<file path="config.mk">
export PLATFORM = ihp-sg13g2
export DESIGN_NAME = rr_sel_arbiter
export DESIGN_NICKNAME = d
export VERILOG_FILES = /design/src/rtl/rr_sel_arbiter.sv
export SDC_FILE = /design/constraint.sdc
export NUM_CORES = 1
export LEC_CHECK = 0
export BUFFER_PORTS_ARGS = -buffer_cell sg13g2_buf_2
export CAP_MARGIN = 20
export CORE_AREA = 18 18 81 84
export CTS_CLUSTER_SIZE = 6
export DETAILED_ROUTE_END_ITERATION = 6
export DIE_AREA = 0 0 99 102
export PLACE_DENSITY = 0.74
export SYNTH_ARGS = -nofsm -noshare
export SYNTH_HDL_FRONTEND = slang
export SYNTH_SLANG_ARGS = --single-unit
export TNS_END_PERCENT = 50
</file>
<file path="constraint.sdc">
create_clock -name clk -period 0.99 [get_ports clk]
set_input_delay 0.0495 -clock clk [delete_from_list [all_inputs] [get_ports clk]]
set_output_delay 0.0495 -clock clk [all_outputs]
set_load 0.02 [all_outputs]
</file>
<file path="src/rtl/rr_sel_arbiter.sv">
// rtl/rr_sel_arbiter.sv - four-way round-robin arbiter producing a registered 4:1 mux select
// Grants are held until done or TIMEOUT cycles, then priority rotates past the winner.
module rr_sel_arbiter #(
    parameter int TIMEOUT = 15,
    parameter int CNT_W   = 8
) (
    input  logic       clk,
    input  logic       rst_n,
    input  logic [3:0] req,
    input  logic       done,
    output logic [1:0] sel,
    output logic [3:0] grant,
    output logic       grant_valid,
    output logic       timeout_err
);

    typedef enum logic {
        IDLE = 1'b0,
        HOLD = 1'b1
    } state_t;

    localparam logic [CNT_W-1:0] CNT_LAST = CNT_W'(TIMEOUT - 1);

    state_t           state, state_nx;
    logic [1:0]       ptr, ptr_nx;
    logic [CNT_W-1:0] cnt, cnt_nx;
    logic [1:0]       sel_nx;
    logic [3:0]       grant_nx;
    logic             valid_nx;
    logic             terr_nx;
    logic [1:0]       winner;
    logic [1:0]       probe;

    // Scan from the lowest-priority slot upward so the highest-priority hit lands last.
    always_comb begin
        winner = ptr;
        probe  = ptr;
        for (int k = 3; k >= 0; k--) begin
            probe = ptr + 2'(k);
            if (req[probe]) begin
                winner = probe;
            end
        end
    end

    always_comb begin
        state_nx = state;
        ptr_nx   = ptr;
        cnt_nx   = cnt;
        sel_nx   = sel;
        grant_nx = grant;
        valid_nx = grant_valid;
        terr_nx  = 1'b0;
        case (state)
            IDLE: begin
                grant_nx = 4'b0000;
                valid_nx = 1'b0;
                if (req != 4'b0000) begin
                    sel_nx   = winner;
                    grant_nx = 4'b0001 << winner;
                    valid_nx = 1'b1;
                    cnt_nx   = '0;
                    state_nx = HOLD;
                end
            end
            HOLD: begin
                if (done || (cnt == CNT_LAST)) begin
                    grant_nx = 4'b0000;
                    valid_nx = 1'b0;
                    ptr_nx   = sel + 2'd1;
                    terr_nx  = ~done;
                    state_nx = IDLE;
                end else begin
                    cnt_nx = cnt + 1'b1;
                end
            end
            default: begin
                state_nx = IDLE;
            end
        endcase
    end

    always_ff @(posedge clk or negedge rst_n) begin
        if (!rst_n) begin
            state       <= IDLE;
            ptr         <= 2'd0;
            cnt         <= '0;
            sel         <= 2'b00;
            grant       <= 4'b0000;
            grant_valid <= 1'b0;
            timeout_err <= 1'b0;
        end else begin
            state       <= state_nx;
            ptr         <= ptr_nx;
            cnt         <= cnt_nx;
            sel         <= sel_nx;
            grant       <= grant_nx;
            grant_valid <= valid_nx;
            timeout_err <= terr_nx;
        end
    end

endmodule

</file>
==> results by group, run 1 <==
Power and ir drop
  – Switching Share: approximately a quarter
  – Pint: 1.73 mW
  – Power Density: 1210 nW/um^2
  – Clk pwr share: 11.1%
  – Share of power burned in registers: 63.0%
  – Total power: 2.34 mW
  – P_sw: 609 uW
  – Comb pwr share: 25.9%
  – Lkg Pwr: 139 nW
  – IR drop worst, VDD: 0.00465 V

Timing
  – Min Tclk post-route: 0.958 ns
  – Final TNS setup: 0 ns
  – Maximum clock frequency: 1040 MHz
  – Worst Tran Pin Value: between 0.2 and 0.25 ns
  – Final Setup Violations: 0
  – Max-fanout violation count: 0
  – Layout Skew: 0.00379 ns
  – Final worst-path cycle share: 96.7%
  – RSZ-0062 raised after global routing: true
  – Worst hold slack: 0.0723 ns
  – Final hold vios: 0
  – Final slew viol count: 0
  – Slew HR: 91.4%

Global route
  – Total track usage: 4.03%
  – Initial antenna violation count: 0
  – Number of global-route vias before repair: ~720
  – Total gr overflow: 0
  – Largest net degree at the start of global routing: 9
  – Global-route wire length before repair: around 4.3 mm

Die
  – Core Box Area: 4010 sq um
  – Top Ports: 15
  – Initial core utilization: 40.9%
  – Cell Rows: 17
  – Die Ht: 102 um
  – DIE WIDTH: ~99 um
  – Number of tap instances: 0
  – Die area: around 10000 sq um

Synth
  – XOR/XNOR Fraction of Synth Area: under 10%
  – #FFs+latches synth: 19
  – Syn Nets: 98
  – Yosys top cell area share: 56.8%
  – Syn Area/Cell: 18.0 sq um
  – Most used flip-flop cell after synthesis: dfrbpq_1
  – Simple-gate share of the synthesized area: 23.3%
  – Area leader, netlist: dfrbpq_1
  – Register area share after synthesis: a little under three fifths
  – Synth area leaders: dfrbpq_1 57%, o21ai_1 5.5%, nand2_1 4.4%
  – Largest family of logic cells by synthesized area: simple AND/OR/NAND/NOR gates
  – Post-synthesis compound-gate area fraction: 9.30%
  – Yosys warns: 1
  – Synth Cell Area: around 1600 sq um
  – Mapped Cells: between 90 and 100
  – Cell variety after synth: 26
  – Mux share of post-synthesis cell area: 2.21%

CTS
  – CTS Buf Count: 5
  – Clk Latency, worst-skew pair: 0.19 ns
  – CTS tree: done
  – Clk pin slew, worst setup/hold paths: 0.05 ns
  – Root Driver: buf_2
  – CTS max path bufs: 2
  – Number of clock sinks: 19
  – CTS H-tree lvls: 2

Min path
  – Hold Path Class: input port to asynchronous set/reset pin

Place
  – IO buf count: 14
  – Gp weighted congestion: 0.451
  – Post-DP HPWL: between 1.5 and 2 mm
  – Dpl cells: between 100 and 150

Setup path
  – Crit-path max FO: 5
  – Worst R2R Path Depth: 5
  – Worst flop-to-flop path startpoint: cnt[1]
  – CP Class: flip-flop to flip-flop
  – Setup crit start kind: flip-flop
  – Reg-to-reg critical path endpoint: cnt[0]
  – Nature of the critical path endpoint: flip-flop
  – CP arrival: 1.03 ns
  – Register-to-Register Setup Slack: ~0.032 ns
  – Worst endpoint required time: between 1 and 1.5 ns

Detailed routing
  – Wl on Metal2: 1.61 mm
  – Metal4 routed WL: 32 um
  – Via count: 712
  – DRT iter0 DRCs: 37
  – Drt wl/cell: 20.9 um
  – DR DRC count: 0
  – Routed wire length: 2.59 mm
  – Routed Antenna Nets: 0
  – DRT Pass-1 Iters: 4
  – Drt via density: around 5.7
  – Wire length on Metal3: 947 um

Finish
  – Share of layout cells above drive strength 1: between 20 and 25%
  – Cell Count, Final, Fillers Out: 124
  – Synthesis-to-layout area growth: 17.9%
  – Diodes inserted: 0
  – Commonest non-fill, non-tap cell in the layout: buf_2
  – Most frequent cells in the layout: 20 x buf_2, 14 x dfrbpq_1, 12 x buf_1
  – Final nets: 132

Flow run
  – Max_cap viols: 0

Run status
  – Outcome: finished, final reports clean
==> metrics by stage <==
| stage | area, sq um | util, % | worst slack (ns) |
|---|---|---|---|
| after floorplan | 1640 | - | 0.122 |
| after global placement | 1810 | 45.1 | 0.0764 |
| after detailed placement | 1810 | 45.1 | 0.0504 |
| after CTS | 1880 | 46.8 | 0.0276 |
| after global routing | 1930 | 48.2 | -0.0516 |
| final | 1930 | 48.2 | 0.0324 |
==> layer usage <==
layer	up-vias	track usage [%]	share of wire [%]
Metal1	388	-	-
Metal2	314	11.4	62
Metal3	10	5.31	37
Metal4	0	0	1.2
Metal5	-	0	0
==> registers in the layout (all words and copies together) (netlist names) <==
signal / cells
timeout_err: 1
state: 1
cnt: 8
grant: 4
sel: 2
ptr: 2
grant_valid: 1
==> critical path, stage by stage (launching register included) <==
cell and delay [ns]:
dfrbpq_2 0.21, nand3_1 0.18, nor3_2 0.14, nor2b_2 0.09, or2_1 0.12, o21ai_1 0.09
==> power groups by stage <==
stage	Clock, mW	Combinational, mW	Sequential (mW)
after detailed placement	0	0.582	1.48
final	0.261	0.605	1.47
after global placement	0	0.572	1.48
after CTS	0.268	0.586	1.46
after global routing	0.301	0.679	1.50
after floorplan	0	0.308	1.53
==> layout make-up <==
| class | count | area [sq um] |
|---|---|---|
| multi-input combinational | 66 | 675 |
| clock buffer | 5 | 45.4 |
| timing repair buffer | 28 | 240 |
| inverter | 5 | 27.2 |
| sequential | 19 | 940 |
| fill | 238 | 2080 |
| clock inverter | 1 | 5.44 |
==> cells by family (layout without fill, tap and decap cells) <==
| kind of cell | Yosys count | after routing |
|---|---|---|
| DFF | 19 | 19 |
| buffers and inverters | 6 | 39 |
| AOI/OAI and AO/OA | 16 | 16 |
| muxes | 2 | 2 |
| and+or+nand+nor | 41 | 41 |
| xor gates and xnor gates | 7 | 7 |
==> synth_stat cells, drive strengths merged, types with 2 or more instances <==
cell,count
a21oi,4
mux2,2
nand3,2
inv,5
nor2,11
xor2,4
nand2,10
o21ai,10
nor3,3
nor4,2
nor2b,5
xnor2,3
dfrbpq,19
or2,2
a21o,2
==> worst max-delay path by stage <==
stage | startpoint | to | slack, ns
2_1_floorplan | cnt[1] | cnt[7] | 0.12
3_3_place_gp | cnt[1] | cnt[0] | 0.08
4_1_cts | cnt[2] | cnt[7] | 0.03
6_report | cnt[1] | cnt[0] | 0.03
5_1_grt | cnt[1] | cnt[0] | -0.05
3_5_place_dp | cnt[2] | cnt[7] | 0.05
==> what timing repair did <==
action,CTS,global route
setup buffers,0,6
endpoints found under the hold margin,1,0
setup endpoints to repair,0,8
gates resized for setup,0,6
hold buffers,1,0
Power figures use the tool's default switching activity.
==> inputs of run 2 (changes only) <==
--- a/config.mk
+++ b/config.mk
@@ -11,7 +11,9 @@
 export CTS_CLUSTER_SIZE = 6
 export DETAILED_ROUTE_END_ITERATION = 6
 export DIE_AREA = 0 0 99 102
+export MAX_ROUTING_LAYER = Metal4
 export PLACE_DENSITY = 0.74
+export SLEW_MARGIN = 30
 export SYNTH_ARGS = -nofsm -noshare
 export SYNTH_HDL_FRONTEND = slang
 export SYNTH_SLANG_ARGS = --single-unit
==> results by group, run 2 (same netlist as run 1, synthesis figures left out) <==
Place
  – Post-DP HPWL: 1.98 mm (unchanged)
  – Gp weighted congestion: 0.553 (+23%)
  – IO buf count: 14 (unchanged)
  – Placed Area: 1810 sq um (unchanged)

Min path
  – Hold Path Class: input port to asynchronous set/reset pin

Power and ir drop
  – Share of power burned in registers: 63.0% (about the same)
  – Power Density: 1210 nW/um^2 (about the same)
  – Clk pwr share: 11.1% (about the same)
  – Lkg Pwr: 139 nW (unchanged)
  – Comb pwr share: 25.9% (about the same)
  – P_sw: 609 uW (about the same)
  – IR drop worst, VDD: 0.00464 V (-0.10%)
  – Switching Share: 26.0% (about the same)
  – Pint: 1.73 mW (about the same)
  – Total power: 2.34 mW (about the same)

Finish
  – Post-layout util: 48.2% (unchanged)
  – Most flops, register: cnt
  – Commonest non-fill, non-tap cell in the layout: buf_2
  – Most frequent cells in the layout: 20 x buf_2, 14 x dfrbpq_1, 12 x buf_1
  – Synthesis-to-layout area growth: 17.9% (unchanged)
  – Top flop regs: cnt: 8 flops, grant: 4 flops
  – Diodes inserted: 0 (unchanged)
  – Share of layout cells above drive strength 1: 24.2% (unchanged)
  – Final nets: 132 (unchanged)
  – Final Instance Area: 1930 sq um (unchanged)
  – Fillers: 238 (unchanged)
  – Max FFs per register: 8 (unchanged)

Global route
  – GRT Metal4 Usage: 0% (unchanged)
  – Metal2 Track Usage GR: 11.4% (unchanged)
  – Gr busiest metal: Metal2
  – Number of global-route vias before repair: 722 (+0.56%)
  – Metal3 GRT Util: 5.31% (unchanged)
  – Total track usage: 5.56% (+1.5 points)
  – Total gr overflow: 0 (unchanged)
  – Global-route wire length before repair: 4.33 mm (unchanged)
  – Initial antenna violation count: 0 (unchanged)
  – Largest net degree at the start of global routing: 9 (unchanged)

Setup path
  – Worst endpoint required time: 1.06 ns (about the same)
  – Nature of the critical path endpoint: flip-flop
  – CP Class: flip-flop to flip-flop
  – Crit-path max FO: 5 (unchanged)
  – CP arrival: 1.03 ns (about the same)
  – Setup crit start kind: flip-flop

Timing
  – Final worst-path cycle share: 96.8% (+0.10 points)
  – Final slew viol count: 0 (unchanged)
  – Max-fanout violation count: 0 (unchanged)
  – Slew HR: 91.4% (about the same)
  – RSZ-0062 raised after global routing: true
  – Final hold vios: 0 (unchanged)
  – Final Setup Violations: 0 (unchanged)
  – Final TNS setup: 0 ns (unchanged)
  – Worst Tran Pin Value: 0.215 ns (-0.000280 ns)
  – Layout Skew: 0.00379 ns (-0.000000490 ns)
  – Min Tclk post-route: 0.959 ns (+0.00101 ns)
  – Worst hold slack: 0.0728 ns (+0.000545 ns)
  – Maximum clock frequency: 1040 MHz (-0.11%)

CTS
  – Number of clock sinks: 19 (unchanged)
  – Clk pin slew, worst setup/hold paths: 0.05 ns (about the same)
  – CTS max path bufs: 2 (unchanged)
  – CTS Buf Count: 5 (unchanged)
  – Clk Latency, worst-skew pair: 0.19 ns (about the same)
  – Root Driver: buf_2
  – CTS H-tree lvls: 2 (unchanged)
  – CTS tree: done

Die
  – Cell Rows: 17 (unchanged)
  – Core Box Area: 4010 sq um (unchanged)
  – DIE WIDTH: 99 um (unchanged)
  – Number of tap instances: 0 (unchanged)
  – Top Ports: 15 (unchanged)
  – Die Ht: 102 um (unchanged)
  – Die area: 10100 sq um (unchanged)
  – Initial core utilization: 40.9% (unchanged)

Detailed routing
  – DRT Pass-1 Iters: 4 (unchanged)
  – DRT iter0 DRCs: 35 (-5.4%)
  – Drt via density: 5.69 (-0.84%)
  – Via count: 706 (-0.84%)
  – Drt wl/cell: 20.9 um (-0.19%)
  – Routed Antenna Nets: 0 (unchanged)
  – Routed wire length: 2.59 mm (-0.19%)
  – DR DRC count: 0 (unchanged)

Run status
  – Outcome: finished, final reports clean

Flow run
  – Max_cap viols: 0 (unchanged)
==> run 2: path summary, 6_finish.rpt <==
kind | from | end | slack (ns) | cells past startpoint
max | cnt[1] | cnt[0] | 0.03 | 5
min | rst_n | timeout_err | 0.07 | 1
max reg2reg | cnt[1] | cnt[0] | 0.03 | 5
min reg2reg | grant[3] | grant[3] | 0.29 | 2
max in group asynchronous | rst_n | cnt[5] | 0.64 | 2
min in group clk | req[1] | grant[3] | 0.14 | 4
==> run 2: routing by layer <==
metal / up-vias / share of wire, % / wire (um)
Metal4: 0 / 0.97 / 25
Metal2: 310 / 63 / 1620
Metal3: 8 / 36 / 943
Metal1: 388 / - / -
Metal5: - / 0 / 0
==> run 2: critical path: stages (launching register included) <==
cell and delay, ns:
dfrbpq_2 0.21, nand3_1 0.18, nor3_2 0.14, nor2b_2 0.09, or2_1 0.12, o21ai_1 0.09
==> run 2: per-stage QoR <==
stage	worst slack, ns	cells
final	0.0314	124
after global placement	0.0764	111
after detailed placement	0.0504	111
after global routing	-0.0516	124
after floorplan	0.122	91
after CTS	0.0276	118
==> run 2: cell type report <==
| type | instances | area, sq um | area share, % |
|---|---|---|---|
| clock buffer | 5 | 45.4 | 2.35 |
| clock inverter | 1 | 5.44 | 0.282 |
| inverter | 5 | 27.2 | 1.41 |
| multi-input combinational | 66 | 675 | 34.9 |
| sequential | 19 | 940 | 48.6 |
| timing repair buffer | 28 | 240 | 12.4 |
==> run 2: power by group through the flow <==
| stage | logic [mW] | registers [mW] | clock network, mW |
|---|---|---|---|
| floorplan | 0.308 | 1.53 | 0 |
| global placement | 0.572 | 1.48 | 0 |
| detailed placement | 0.582 | 1.48 | 0 |
| CTS | 0.586 | 1.46 | 0.268 |
| global route | 0.679 | 1.50 | 0.301 |
| finish | 0.605 | 1.47 | 0.260 |
==> run 2: timing repair <==
item | in CTS | in global routing
setup buffers | 0 | 6
endpoints found under the hold margin | 1 | 0
hold buffers | 1 | 0
setup endpoints to repair | 0 | 8
gates resized for setup | 0 | 6
==> inputs of run 3 (changes only) <==
--- a/config.mk
+++ b/config.mk
@@ -5,6 +5,8 @@
 export SDC_FILE = /design/constraint.sdc
 export NUM_CORES = 1
 export LEC_CHECK = 0
+export ABC_AREA = 1
+export ABC_CLOCK_PERIOD_IN_PS = 990
 export BUFFER_PORTS_ARGS = -buffer_cell sg13g2_buf_2
 export CAP_MARGIN = 20
 export CORE_AREA = 18 18 81 84
@@ -12,7 +14,7 @@
 export DETAILED_ROUTE_END_ITERATION = 6
 export DIE_AREA = 0 0 99 102
 export MAX_ROUTING_LAYER = Metal4
-export PLACE_DENSITY = 0.74
+export PLACE_DENSITY = 0.85
 export SLEW_MARGIN = 30
 export SYNTH_ARGS = -nofsm -noshare
 export SYNTH_HDL_FRONTEND = slang
==> results by group, run 3 <==
Run status
  – Outcome: finished with violations
  – Failing checks: negative setup slack

Min path
  – Hold Path Class: input port to asynchronous set/reset pin

Die
  – Top Ports: 15 (unchanged)
  – Cell Rows: 17 (unchanged)
  – Initial core utilization: 51.1% (+10 points)
  – Number of tap instances: 0 (unchanged)
  – Die area: 10100 sq um (unchanged)
  – Core Box Area: 4010 sq um (unchanged)
  – Die Ht: 102 um (unchanged)
  – DIE WIDTH: 99 um (unchanged)

Finish
  – Most flops, register: cnt
  – Multi-input gate area: 1000 sq um (+49%)
  – Share of layout cells above drive strength 1: 34.7% (+11 points)
  – Top flop regs: cnt: 8 flops, grant: 4 flops
  – Final nets: 198 (+50%)
  – Synthesis-to-layout area growth: 19.6%
  – Register area: 945 sq um (+0.58%)
  – Max FFs per register: 8 (unchanged)
  – Most frequent cells in the layout: 35 x nand2_1, 21 x buf_2, 19 x inv_1, 19 x nand2_2, 19 x buf_1
  – Cell Count, Final, Fillers Out: 190 (+53%)
  – Post-layout util: 61.1% (+13 points)
  – Diodes inserted: 0 (unchanged)
  – Fillers: 214 (-10%)
  – Commonest non-fill, non-tap cell in the layout: nand2_1

Global route
  – Number of global-route vias before repair: 1024 (+42%)
  – Total track usage: 7.23% (+1.7 points)
  – Total gr overflow: 0 (unchanged)
  – Largest net degree at the start of global routing: 9 (unchanged)
  – Initial antenna violation count: 0 (unchanged)
  – Global-route wire length before repair: 5.81 mm (+34%)

Power and ir drop
  – Power Density: 1270 nW/um^2 (+5.3%)
  – Lkg Pwr: 111 nW (-20%)
  – Total power: 3.12 mW (+33%)
  – IR drop worst, VDD: 0.0166 V (+260%)

Timing
  – Worst Tran Pin Value: 0.230 ns (+0.0143 ns)
  – Final worst-path cycle share: 111% (+14 points)
  – Final slew viol count: 0 (unchanged)
  – Maximum clock frequency: 914 MHz (-12%)
  – Min Tclk post-route: 1.09 ns (+0.135 ns)
  – Max-fanout violation count: 0 (unchanged)
  – Slew HR: 90.8% (-0.57 points)
  – Final TNS setup: -0.455 ns (-0.455 ns)
  – RSZ-0062 raised after global routing: true
  – Final Setup Violations: 6 (+6)
  – Final setup margin: -0.104 ns (-0.135 ns)
  – Final hold vios: 0 (unchanged)
  – Layout Skew: 0.00743 ns (+0.00364 ns)

Detailed routing
  – Drt wl/cell: 19.5 um (-6.5%)
  – DR DRC count: 0 (unchanged)
  – Routed Antenna Nets: 0 (unchanged)
  – DRT Pass-1 Iters: 4 (unchanged)
  – Metal4 routed WL: 132 um (+430%)
  – DRT iter0 DRCs: 55 (+57%)
  – Routed wire length: 3.71 mm (+43%)
  – Via count: 1078 (+53%)
  – Drt via density: 5.67 (-0.35%)
  – Wire length on Metal3: 1.41 mm (+50%)
  – Wl on Metal2: 2.16 mm (+34%)

Synth
  – Yosys top cell area share: 45.4% (-11 points)
  – Syn Area/Cell: 13.8 sq um (-23%)
  – #FFs+latches synth: 19 (unchanged)
  – Yosys warns: 1 (unchanged)
  – Synth top cells by count: 41 x nand2_1, 19 x dfrbpq_1, 18 x inv_1
  – Top-count cell post-synth: nand2_1
  – Mapped Cells: 148 (+63%)
  – Most used flip-flop cell after synthesis: dfrbpq_1
  – Area leader, netlist: dfrbpq_1
  – Syn Nets: 155 (+58%)
  – Cell variety after synth: 22 (-15%)
  – Register area share after synthesis: 45.4% (-11 points)
  – Synth Cell Area: 2050 sq um (+25%)
  – Synth area leaders: dfrbpq_1 45%, nand2_1 15%, nand2_2 6.9%

Setup path
  – CP arrival: 1.17 ns (+0.14 ns)
  – CP Class: flip-flop to flip-flop
  – Register-to-Register Setup Slack: -0.10 ns (-0.14 ns)
  – Nature of the critical path endpoint: flip-flop
  – Reg-to-reg critical path endpoint: grant[0]
  – Worst endpoint required time: 1.07 ns (about the same)
  – Worst R2R Path Depth: 8 (+3)
  – Setup crit start kind: flip-flop
  – Crit-path max FO: 8 (+3)
  – Worst flop-to-flop path startpoint: ptr[0]

CTS
  – Number of clock sinks: 19 (unchanged)
  – CTS max path bufs: 2 (unchanged)
  – Root Driver: buf_2
  – Clk pin slew, worst setup/hold paths: 0.06 ns (about the same)
  – Clk Latency, worst-skew pair: 0.19 ns (about the same)
  – CTS Buf Count: 5 (unchanged)
  – CTS tree: done
  – CTS H-tree lvls: 2 (unchanged)

Place
  – Gp weighted congestion: 0.589 (+6.4%)
  – IO buf count: 14 (unchanged)
  – Dpl cells: 173 (+56%)
  – Post-DP HPWL: 2.75 mm (+39%)

Flow run
  – Max_cap viols: 0 (unchanged)
[run 3: cell types whose count changed in the layout (fill, tap and decap cells not counted), moves of 4 or more]
cell     delta
buf_1       +7
inv_1      +13
inv_2       +4
nand2_1    +25
nand2_2    +19
nand3_1     +8
nor2_2      +4
o21ai_1     -5
[run 3: layout make-up]
class                           instances  area share, %
Clock inverter                          1          0.222
Inverter                               22           5.19
Clock buffer                            5           1.85
Sequential cell                        19           38.6
Multi-Input combinational cell        106           41.0
Timing Repair Buffer                   37           13.2
[run 3: layer usage]
| layer | global-route usage [%] | part of all wire (%) | up-vias |
|---|---|---|---|
| Metal5 | - | 0 | - |
| Metal3 | 7.69 | 38 | 40 |
| Metal4 | 0.141 | 3.6 | 0 |
| Metal1 | - | - | 560 |
| Metal2 | 13.7 | 58 | 478 |
[run 3: report_power, final]
part           switching, mW  internal (mW)
logic                  0.827          0.553
clock network          0.162          0.103
registers              0.120           1.36
total                   1.11           2.01
[run 3: logic make-up after synthesis]
group                  Yosys count  share of synthesized area [%]
AO/OA/AOI/OAI                   16                           7.79
XOR/XNOR                         3                           2.13
buffers and inverters           23                           8.41
flip-flops                      19                           45.4
AND/OR/NAND/NOR                 87                           36.2
[run 3: what timing repair did]
action                                 in CTS  in global routing
pin swaps                                   3                 12
resized for setup                           6                 16
endpoints found under the hold margin       1                  0
setup endpoints to repair                   9                 14
hold buffers                                1                  0
setup buffers                               0                 10
cloned                                      0                  0
[run 3: worst max path at each step]
| stage | from | endpoint | depth (start not counted) |
|---|---|---|---|
| 2_1_floorplan | ptr[0] | grant[0] | 10 |
| 3_3_place_gp | ptr[0] | grant[0] | 10 |
| 3_5_place_dp | ptr[0] | grant[2] | 10 |
| 4_1_cts | ptr[0] | grant[0] | 10 |
| 5_1_grt | ptr[0] | grant[0] | 8 |
| 6_report | ptr[0] | grant[0] | 8 |
[run 3: critical path, cell delays in order (launching register included)]
cell	delay, ns
dfrbpq_2	0.21
buf_8	0.09
xor2_1	0.12
buf_1	0.12
o21ai_1	0.12
nand2_2	0.08
a21oi_2	0.10
nand3_1	0.10
nand2_1	0.05
[run 3: metrics by stage]
step | hold slack (ns) | cell area, sq um | setup slack [ns]
2_1_floorplan | 0.105 | 2050 | 0.0310
4_1_cts | 0.0759 | 2320 | -0.0507
3_3_place_gp | 0.175 | 2240 | -0.0101
5_1_grt | 0.0657 | 2450 | -0.198
6_report | 0.0754 | 2450 | -0.104
3_5_place_dp | 0.175 | 2240 | -0.0705
